File: src/rtl/multicycle_ctrl.sv
// multicycle_ctrl: multi-cycle FETCH/DECODE/EXEC/MEM/WB control sequencer for the Rtypeinst datapath.
// Latency: R-type 4, LW 5, SW 4, BEQ/CALL/RET 3 cycles from FETCH to pc_en; HALT/illegal opcodes park in HALTED/FAULT.
// Backpressure: none; the datapath is assumed to complete each step in one cycle, and reset aborts any instruction in flight.
// Ports: clk/reset (sync, active-high); op/zero from datapath; RegDst..PCSrc, ALUOp,
//   push/pop, pc_en datapath controls; state, sp_depth, halted, fault status.
module multicycle_ctrl #(
  parameter int STACK_DEPTH = 16,
  parameter int DW          = $clog2(STACK_DEPTH + 1)
) (
  input  logic          clk,
  input  logic          reset,
  input  logic [5:0]    op,
  input  logic          zero,
  output logic          RegDst,
  output logic          ALUSrc,
  output logic          Mem2Reg,
  output logic          MemRead,
  output logic          MemWrite,
  output logic          RegWrite,
  output logic          PCSrc,
  output logic [4:0]    ALUOp,
  output logic          push,
  output logic          pop,
  output logic          pc_en,
  output logic [2:0]    state,
  output logic [DW-1:0] sp_depth,
  output logic          halted,
  output logic          fault
);

  typedef enum logic [2:0] {
    S_FETCH  = 3'd0,
    S_DECODE = 3'd1,
    S_EXEC   = 3'd2,
    S_MEM    = 3'd3,
    S_WB     = 3'd4,
    S_HALTED = 3'd5,
    S_FAULT  = 3'd6
  } state_t;

  localparam logic [5:0] OP_RTYPE = 6'b000000;
  localparam logic [5:0] OP_LW    = 6'b100011;
  localparam logic [5:0] OP_SW    = 6'b101011;
  localparam logic [5:0] OP_BEQ   = 6'b000100;
  localparam logic [5:0] OP_CALL  = 6'b000011;
  localparam logic [5:0] OP_RET   = 6'b000111;
  localparam logic [5:0] OP_HALT  = 6'b111111;

  localparam logic [DW-1:0] DEPTH_FULL = DW'(STACK_DEPTH);

  state_t     state_q, state_d;
  logic [5:0] ir_op;

  assign state = state_q;

  // State, opcode register, stack depth and sticky flags.
  always_ff @(posedge clk) begin
    if (reset) begin
      state_q  <= S_FETCH;
      ir_op    <= 6'd0;
      sp_depth <= '0;
      halted   <= 1'b0;
      fault    <= 1'b0;
    end else begin
      state_q <= state_d;
      if (state_q == S_FETCH) ir_op <= op;
      // Guards are redundant with the DECODE overflow checks; they keep
      // the counter from wrapping even if that invariant were broken.
      if (push && sp_depth != DEPTH_FULL)   sp_depth <= sp_depth + DW'(1);
      else if (pop && sp_depth != '0)       sp_depth <= sp_depth - DW'(1);
      if (state_d == S_HALTED) halted <= 1'b1;
      if (state_d == S_FAULT)  fault  <= 1'b1;
    end
  end

  // Next state and control decode. Controls are gated off during reset so
  // an aborted instruction never issues a strobe in the reset cycle.
  always_comb begin
    state_d  = state_q;
    RegDst   = 1'b0;
    ALUSrc   = 1'b0;
    Mem2Reg  = 1'b0;
    MemRead  = 1'b0;
    MemWrite = 1'b0;
    RegWrite = 1'b0;
    PCSrc    = 1'b0;
    ALUOp    = 5'd0;
    push     = 1'b0;
    pop      = 1'b0;
    pc_en    = 1'b0;

    case (state_q)
      S_FETCH:  state_d = S_DECODE;
      S_DECODE: begin
        case (ir_op)
          OP_RTYPE, OP_LW, OP_SW, OP_BEQ: state_d = S_EXEC;
          OP_CALL: state_d = (sp_depth == DEPTH_FULL) ? S_FAULT : S_EXEC;
          OP_RET:  state_d = (sp_depth == '0)         ? S_FAULT : S_EXEC;
          OP_HALT: state_d = S_HALTED;
          default: state_d = S_FAULT;
        endcase
      end
      S_EXEC: begin
        case (ir_op)
          OP_RTYPE: begin
            state_d = S_WB;
            ALUOp   = 5'd2;
            RegDst  = 1'b1;
          end
          OP_LW: begin
            state_d = S_MEM;
            ALUSrc  = 1'b1;
          end
          OP_SW: begin
            state_d = S_MEM;
            ALUSrc  = 1'b1;
          end
          OP_BEQ: begin
            state_d = S_FETCH;
            ALUOp   = 5'd1;
            PCSrc   = zero;
            pc_en   = 1'b1;
          end
          OP_CALL: begin
            state_d = S_FETCH;
            push    = 1'b1;
            PCSrc   = 1'b1;
            pc_en   = 1'b1;
          end
          OP_RET: begin
            state_d = S_FETCH;
            pop     = 1'b1;
            PCSrc   = 1'b1;
            pc_en   = 1'b1;
          end
          default: state_d = S_FAULT;
        endcase
      end
      S_MEM: begin
        ALUSrc = 1'b1;
        if (ir_op == OP_LW) begin
          state_d = S_WB;
          MemRead = 1'b1;
        end else begin
          state_d  = S_FETCH;
          MemWrite = 1'b1;
          pc_en    = 1'b1;
        end
      end
      S_WB: begin
        state_d = S_FETCH;
        if (ir_op == OP_LW) begin
          ALUSrc   = 1'b1;
          MemRead  = 1'b1;
          Mem2Reg  = 1'b1;
          RegWrite = 1'b1;
          pc_en    = 1'b1;
        end else begin
          ALUOp    = 5'd2;
          RegDst   = 1'b1;
          RegWrite = 1'b1;
          pc_en    = 1'b1;
        end
      end
      S_HALTED: state_d = S_HALTED;
      S_FAULT:  state_d = S_FAULT;
      default:  state_d = S_FAULT;
    endcase

    if (reset) begin
      RegDst   = 1'b0;
      ALUSrc   = 1'b0;
      Mem2Reg  = 1'b0;
      MemRead  = 1'b0;
      MemWrite = 1'b0;
      RegWrite = 1'b0;
      PCSrc    = 1'b0;
      ALUOp    = 5'd0;
      push     = 1'b0;
      pop      = 1'b0;
      pc_en    = 1'b0;
    end
  end

endmodule

File: config.mk
export PLATFORM = asap7
export DESIGN_NAME = multicycle_ctrl
export DESIGN_NICKNAME = d
export VERILOG_FILES = /design/src/rtl/multicycle_ctrl.sv
export SDC_FILE = /design/constraint.sdc
export NUM_CORES = 1
export LEC_CHECK = 0
export BUFFER_PORTS_ARGS = -buffer_cell BUFx3_ASAP7_75t_R
export CAP_MARGIN = 20
export CORE_ASPECT_RATIO = 1.4
export CORE_UTILIZATION = 35
export CORNER = BC
export DETAILED_ROUTE_END_ITERATION = 16
export SKIP_CTS_REPAIR_TIMING = 1
export SYNTH_ARGS = -nofsm -noshare
export SYNTH_HDL_FRONTEND = slang
export SYNTH_SLANG_ARGS = --single-unit
File: constraint.sdc
# times in ps, capacitances in fF
create_clock -name clk -period 500 [get_ports clk]
set_input_delay 75 -clock clk [delete_from_list [all_inputs] [get_ports clk]]
set_output_delay 75 -clock clk [all_outputs]
set_load 10 [all_outputs]
======== Word-level counts from Yosys, hierarchy flattened ========
Index checks and enable logic that the tools add are counted.
cells by class
  eq/ne operators ......................... 15
  mux-type cells .......................... 40
  reduce and logical (&&, ||, !) cells .... 12
  $add $sub $neg .......................... 2
operators with widths
  cell                                               number
  2-to-1 mux 1 bit                                   24
  == test 6 bit (second input constant)              3
  case mux 3 bit (6 select lines)                    1
  2-to-1 mux 5 bit                                   3
  == test 3 bit (second input constant)              4
  == test 6 x 3 -> 1 bit (second input constant)     2
  case mux 3 bit (4 select lines)                    1
  2-to-1 mux 3 bit                                   3
  case mux 3 bit (3 select lines)                    1
  case mux 2 bit (2 select lines)                    2
  == test 3 x 2 -> 1 bit (second input constant)     2
  == test 6 x 2 -> 1 bit (second input constant)     1
  logical NOT 6 bit                                  1
  case mux 1 bit (3 select lines)                    2
  OR reduction 2 bit                                 3
  adder 5 x 1 -> 5 bit (second input constant)       1
  == test 5 bit (second input constant)              1
  logical NOT 5 bit                                  1
  inequality test 5 bit (second input constant)      1
  nonzero test 5 bit                                 1
  subtractor 5 x 1 -> 5 bit (second input constant)  1
  case mux 1 bit (2 select lines)                    2
  OR reduction 4 bit                                 1
  == test 3 x 1 -> 1 bit (second input constant)     1
  5 further kinds                                    6
storage, ports and cells
  input bits .............................. 9
  bits in registers ....................... 16
  output and inout port bits .............. 25

======== Depth between registers and ports, before layout ========
Gate-level depths: netlist of run 1.
  depth after elaboration ................. 7
  gate-level depth with buffers ........... 10
  mapped depth without buffers ............ 8

======== Least setup slack after synthesis of run 1 ========
No wires, ideal clock.
  path kind ............................... reg2out
  start point ............................. register state_q[2] (netlist: state[2])
  end point ............................... output ALUOp[1]
  required time ........................... 425.0 ps
  cell stages (with the launch flop) ...... 7
  path slack .............................. 185.8 ps
  arrival ................................. 239.2 ps
  cells stage by stage .................... DFFHQNx1 BUFx2 INVx1 AND3x1 AND2x2 AO21x1 BUFx2
on the way
  word-level cells in the longest chain between the ends .. 3
ends and longest elaborated chain
  item                                                     RTL line  text
  start, declared                                          51        state_t state_q, state_d;
  start signal, assigned                                   65        state_q <= state_d;
  == test 3 bit or == test 3 x 2 -> 1 bit (tied branches)  92        case (state_q)
  case mux 2 bit (2 select lines) (*)                      92
  2-to-1 mux 5 bit (*)                                     170       if (reset) begin
  end, declared                                            21        output logic [4:0] ALUOp,
Every way passes the cells marked *; elsewhere a longest branch is shown, timed or not.

======== Final worst setup path of run 1 ========
  start point ............................. register ir_op[2]
  end point ............................... output ALUSrc
on the way
  word-level cells in the longest chain between the ends .. 5
ends and longest elaborated chain
  item                                     RTL line  text
  start, declared                          52        logic [5:0] ir_op;
  start signal, assigned                   66        if (state_q == S_FETCH) ir_op <= op;
  == test 6 bit, on equally long branches  104, 152
  OR reduction 2 bit (no line)             -
  2-to-1 mux 1 bit                         104       case (ir_op)
  case mux 1 bit (3 select lines) (*)      92
  2-to-1 mux 1 bit (*)                     170
  end, declared                            15        output logic ALUSrc,
Marks and branches as above.

==> results by group, run 1 <==
Outcome
  • Outcome: completed

Finish
  • Layout Area Growth over Synthesis: 18.5%
  • Final #Nets: 180
  • Fin util: 43.0%
  • Filler cells: 273
  • Most frequent cells in the layout: 30 x BUFx3, 16 x INVx1, 16 x DFFHQNx1, 15 x AO21x1
  • Fraction of layout cells with a size suffix above 1: 40.5%
  • Diode count: 0
  • Commonest non-fill, non-tap cell in the layout: BUFx3

Timing
  • Skew final: 2.05 ps
  • Max Fclk: 3360 MHz
  • Fin worst setup slack: 202 ps
  • Worst-Margin Slew: 68.5 ps
  • Final Hold Fails: 0
  • RSZ-0062 raised after global routing: no
  • Min cycle time layout: 298 ps
  • Period utilisation layout: 59.6%
  • Final setup fails: 0
  • Final Slew Violations: 0
  • Worst Hold Slack: 35.7 ps
  • Setup TNS: 0 ps
  • Relative slew slack: 78.6%

Flow run
  • Max cap viols: 0

Global routing
  • Vias in the first global route: 1323
  • Grt ovf: 0
  • Global-route wire length before repair: 580 um
  • Tot GR Track Use: 5.48%
  • Pin count of the biggest net entering global routing: 16

Clocking
  • Worst-path clk slew: 21 ps
  • Max Root-Sink Buffers: 2
  • H-tree levels: 1
  • TritonCTS Buffers: 3
  • Clk root buf: BUFx2
  • Num Clock Sinks: 16
  • CTS tree: built
  • Worst-Skew Late Latency: 32 ps

Drt
  • Final wirelength: 352 um
  • Starting DRT DRC Count: 48
  • Post-route DRC: 0
  • Pre-antenna DRT Iters: 2
  • WL/cell: 1.54 um
  • ANT nets after route: 0
  • Routed vias: 1376
  • Vias per cell: 6.04

Placed design
  • Port Buffers: 30
  • GPL Wtd Cong: 0.484
  • Post-Place Setup Slack: 212 ps
  • Final HPWL DP: 280 um

Yosys
  • Mapped Cells: 147
  • Largest family of logic cells by synthesized area: simple AND/OR/NAND/NOR gates
  • Flops & latches, synth: 16
  • Adder-cell share of the synthesized area: 1.92%
  • Mapped cell area: 17.5 um2
  • Yosys synthesis warning count: 1
  • Synth cell types: 34
  • Compound-cell area share of the yosys netlist: 23.8%
  • Simple-gate share of the synthesized area: 30.2%
  • Mean Syn Cell Area: 0.119 um2
  • Post-synthesis xor/xnor area fraction: 4.68%
  • Sequential share of the synthesized area: 26.7%

Floorplanning
  • Die W: 7.97 um
  • Starting Density: 36.3%
  • Die area: 82.5 um2
  • Rows: 30
  • I/O Pins: 34
  • Core region area: 48.1 um2
  • Die Y: 10.4 um

Setup path
  • Slowest Stage Delay on Critical Path: 59 ps
  • Worst path top cell family by delay: simple AND/OR/NAND/NOR gates
  • CP max FO: 8
  • Critical path cell sequence: INVx1 > OR3x1 > NAND2x1 > AND4x1 > OR2x2 > BUFx3
  • RR Endpoint: sp_depth[3]
  • R2r setup slk: 239 ps
  • FF-to-FF path depth: 8
  • Bufs and invs on worst path: 2
  • Critical path's slowest cell: DFFHQNx1
  • CP startpoint: ir_op[2]
  • Crit path launch type: register
  • Worst endpoint required time: 425 ps
  • Crit path DAT: 223 ps
  • Crit end category: primary output
  • Reg2reg start: state[2]
  • WS Path Type: reg -> out

Power
  • LEAKAGE: 13.7 nW
  • Tot Pwr: 0.340 mW
  • Peak supply drop: 2.23 mV
  • PD cells: 16400 nW/um2

Worst hold path
  • Worst hold path depth: 1
  • Worst hold endpoint: fault
  • Hold_sp: fault
  • Hold WC Path Type: reg -> reg
==> routing by layer <==
metal  vias up  GRT usage (%)  routed length [um]
M1         546              -                   -
M2         717           11.4                 126
M3          93           10.8                 177
M4          20           2.16                  32
M5           0           2.44                  16
M6           0              0                   0
M7           -              0                   0
==> report_power, final <==
group | leakage (nW) | internal [mW] | total [mW] | switching [mW]
Sequential | 2.60 | 0.0794 | 0.111 | 0.0318
Combinational | 10.9 | 0.0875 | 0.205 | 0.118
Clock | 0.130 | 0.00821 | 0.0236 | 0.0154
Total | 13.7 | 0.175 | 0.340 | 0.165
==> synth_stat cells, drive strengths merged <==
cell,n,area [um2]
DFFHQN,16,4.67
INV,16,0.700
AO21,15,1.31
BUF,14,1.46
AND2,11,1.02
NAND2,10,0.875
OA211,10,1.17
AND3,9,0.787
AND4,7,0.744
OA21,5,0.510
NOR2,4,0.350
OR3,4,0.350
AND5,3,0.350
AOI21,3,0.350
NAND3,3,0.481
XNOR2,3,0.481
AO221,2,0.292
AO22,2,0.262
XOR2,2,0.335
FA,1,0.204
MAJ,1,0.131
OAI21,1,0.117
OAI22,1,0.146
OR2,1,0.0875
OR4,1,0.117
OR5,1,0.117
TIELO,1,0.0437
==> registers in the layout (all words and copies together) (netlist names) <==
name      count
sp_depth      5
halted        1
fault         1
ir_op         6
state         3
==> area by class of cell <==
class                           instances  area [um2]  area share [%]
Inverter                               16       0.700            3.39
Timing Repair Buffer                   30        2.62            12.7
Sequential cell                        16        4.67            22.6
Multi-Input combinational cell        100        10.6            51.2
Clock buffer                            3       0.219            1.06
Tap cell                               60        1.75            8.46
Tie cell                                3       0.131           0.635
==> worst register-to-register path, stage delays in order, from the launching register on <==
cell,delay (ps)
DFFHQNx1,61
AND2x2,32
AND4x1,31
MAJx2,28
FAx1,22
AND5x1,33
AO21x1,13
XNOR2x2,21
AND2x2,14
==> how the worst max path moves through the flow <==
stage | endpoint | slack (ps) | cells after the start
after floorplan | ALUOp[1] | 186 | 6
after global placement | sp_depth[3] | 215 | 9
after detailed placement | sp_depth[3] | 212 | 9
after CTS | ALUSrc | 204 | 6
after global routing | ALUSrc | 197 | 6
final | ALUSrc | 202 | 6
==> through the flow <==
stage               instance area (um2)  std cells
floorplan                          17.5        149
global placement                   20.5        225
detailed placement                 20.5        225
CTS                                20.7        228
global route                       20.7        228
finish                             20.7        228
==> cells by family after synthesis <==
kind of cell             Yosys count
AO/OA/AOI/OAI                     39
XOR/XNOR                           5
adder cells (fa/ha/maj)            2
buffers and inverters             30
flip-flops                        16
other                              1
AND/OR/NAND/NOR                   54
No activity file was read; power rests on OpenSTA's default activity.
==> run 2, diff against run 1 <==
Clock period 500 ps to 280 ps, I/O delays scaled along.
==> run 2 against run 1 <==
Clock-buffer cell count unchanged. Sequential share of layout area is 0.66 points lower. Cell area increased by 3.0%. Final cell count rose by 3.1%. Via count is 0.36% higher. Sequential power increased by 51%. Non-clock buffer count up 7. Critical path depth increased by 1. First-iteration DRC count fell by 25%. Core utilization rose by 1.3 points. Clock skew is 0.16 ps higher. Critical path type unchanged. Largest cell class unchanged. Largest power group unchanged.
==> results by group, run 2 (synthesis gave the netlist of run 1 again) <==
Outcome
  • Outcome: completed

Setup path
  • Crit path launch type: register
  • CP max FO: 7 (-1)
  • Crit path DAT: 212 ps (-11 ps)
  • Worst endpoint required time: 238 ps (-187 ps)
  • Crit end category: primary output
  • WS Path Type: reg -> out

Finish
  • Diode count: 0 (unchanged)
  • Max reg flops: 6 (unchanged)
  • Most flop-heavy register: ir_op
  • Most frequent cells in the layout: 37 x BUFx3, 16 x INVx1, 16 x DFFHQNx1, 14 x AO21x1
  • Layout Area Growth over Synthesis: 22.1%
  • Final instance area: 21.3 um2 (+3.0%)
  • Fraction of layout cells with a size suffix above 1: 43.4% (+3.0 points)
  • Commonest non-fill, non-tap cell in the layout: BUFx3
  • Final #Nets: 187 (+3.9%)

Floorplanning
  • Core region area: 48.1 um2 (unchanged)
  • Starting Density: 36.3% (unchanged)
  • Rows: 30 (unchanged)
  • I/O Pins: 34 (unchanged)
  • Die W: 7.97 um (unchanged)
  • Die Y: 10.4 um (unchanged)
  • Die area: 82.5 um2 (unchanged)

Drt
  • M2 WL: 131 um (+4.0%)
  • WL/cell: 1.55 um (+0.33%)
  • Post-route DRC: 0 (unchanged)
  • Wire length on M3: 191 um (+7.9%)
  • Vias per cell: 5.88 (-2.6%)
  • Routed vias: 1381 (+0.36%)
  • Wire length on M4: 28 um (-13%)
  • Pre-antenna DRT Iters: 3 (+1)
  • Final wirelength: 364 um (+3.4%)
  • Starting DRT DRC Count: 36 (-25%)
  • ANT nets after route: 0 (unchanged)
  • Top sig layer: M5

Placed design
  • Placed cell area: 21.1 um2 (+3.1%)
  • Final HPWL DP: 298 um (+6.6%)
  • GPL Wtd Cong: 0.487 (+0.64%)
  • Port Buffers: 30 (unchanged)
  • Post-Place Setup Slack: 28.7 ps (-184 ps)

Power
  • LEAKAGE: 14.5 nW (+6.2%)
  • Internal: 0.329 mW (+88%)
  • Clk network pwr share: 6.7% (-0.2 points)
  • Peak supply drop: 4.22 mV (+89%)
  • Gate power share: 66.6% (+6.3 points)
  • PD cells: 29500 nW/um2 (+79%)
  • Sequential cell fraction of total power: 26.8% (-5.9 points)
  • Net switching power: 0.299 mW (+81%)
  • Net Sw Frac: 47.6% (-0.91 points)

Timing
  • Setup TNS: 0 ps (unchanged)
  • Worst-Margin Slew: 68.5 ps (+0.00395 ps)
  • Fin worst setup slack: 26.0 ps (-176 ps)
  • Min cycle time layout: 254 ps
  • Final setup fails: 0 (unchanged)
  • Max Fclk: 3940 MHz
  • RSZ-0062 raised after global routing: no
  • Final Slew Violations: 0 (unchanged)
  • Final Hold Fails: 0 (unchanged)
  • Skew final: 2.21 ps (+0.156 ps)
  • Period utilisation layout: 90.7%
  • Relative slew slack: 78.6% (about the same)

Clocking
  • Max Root-Sink Buffers: 2 (unchanged)
  • Worst-path clk slew: 21 ps (about the same)
  • TritonCTS Buffers: 3 (unchanged)
  • CTS tree: built
  • Num Clock Sinks: 16 (unchanged)
  • Clk root buf: BUFx2
  • Worst-Skew Late Latency: 32 ps (about the same)
  • H-tree levels: 1 (unchanged)

Global routing
  • Global-route wire length before repair: 574 um (-1.0%)
  • Vias in the first global route: 1285 (-2.9%)
  • Grt ovf: 0 (unchanged)
  • Tot GR Track Use: 5.47% (-0.0099 points)
  • Pin count of the biggest net entering global routing: 16 (unchanged)

Worst hold path
  • Hold WC Path Type: in -> reg

Flow run
  • Max cap viols: 0 (unchanged)
==> run 2: cell types whose count changed in the layout (fill, tap and decap cells not counted) <==
cell,before,now
BUFx3,30,37
AO21x2,0,1
AO21x1,15,14
==> run 2: layout make-up <==
cell class | count | area [um2]
tap | 60 | 1.75
clock buffer | 3 | 0.219
inverter | 16 | 0.700
timing repair buffer | 37 | 3.24
sequential | 16 | 4.67
fill | 276 | 26.8
multi-input combinational | 100 | 10.6
tie | 3 | 0.131
==> run 2: path summary, 6_finish.rpt <==
path,start,to,slack [ps],cells past startpoint
hold reg to reg,fault,fault,37,1
hold / removal,reset,state[1],19,2
setup reg to reg,ir_op[3],sp_depth[3],37,8
setup / recovery,ir_op[2],ALUSrc,26,7
==> run 2: worst max-delay path, stage by stage, from the launching register on <==
cell and delay [ps]:
DFFHQNx1 42, BUFx3 20, INVx1 16, OR3x1 30
NAND2x1 13, AND4x1 23, OR2x2 14, BUFx3 20
==> run 2: power groups by stage <==
stage,Combinational (mW),Clock [mW],Sequential (mW)
floorplan,0.369,0,0.168
global placement,0.415,0,0.171
detailed placement,0.416,0,0.172
CTS,0.417,0.0423,0.168
global route,0.433,0.0447,0.170
finish,0.418,0.0419,0.168
==> run 2: metrics by stage <==
step	power (mW)	cells	utilization, %	hold slack (ps)
floorplan	0.538	149	-	34.3
global placement	0.586	232	43.8	35.9
detailed placement	0.589	232	43.8	36.5
CTS	0.628	235	44.3	18.6
global route	0.648	235	44.3	18.7
finish	0.628	235	44.3	18.7
==> run 2: per-layer routing <==
metal | up-vias | track usage, %
M1 | 560 | -
M2 | 724 | 10.9
M3 | 78 | 11.4
M4 | 19 | 2.21
M5 | 0 | 1.98
M6 | 0 | 0
M7 | - | 0
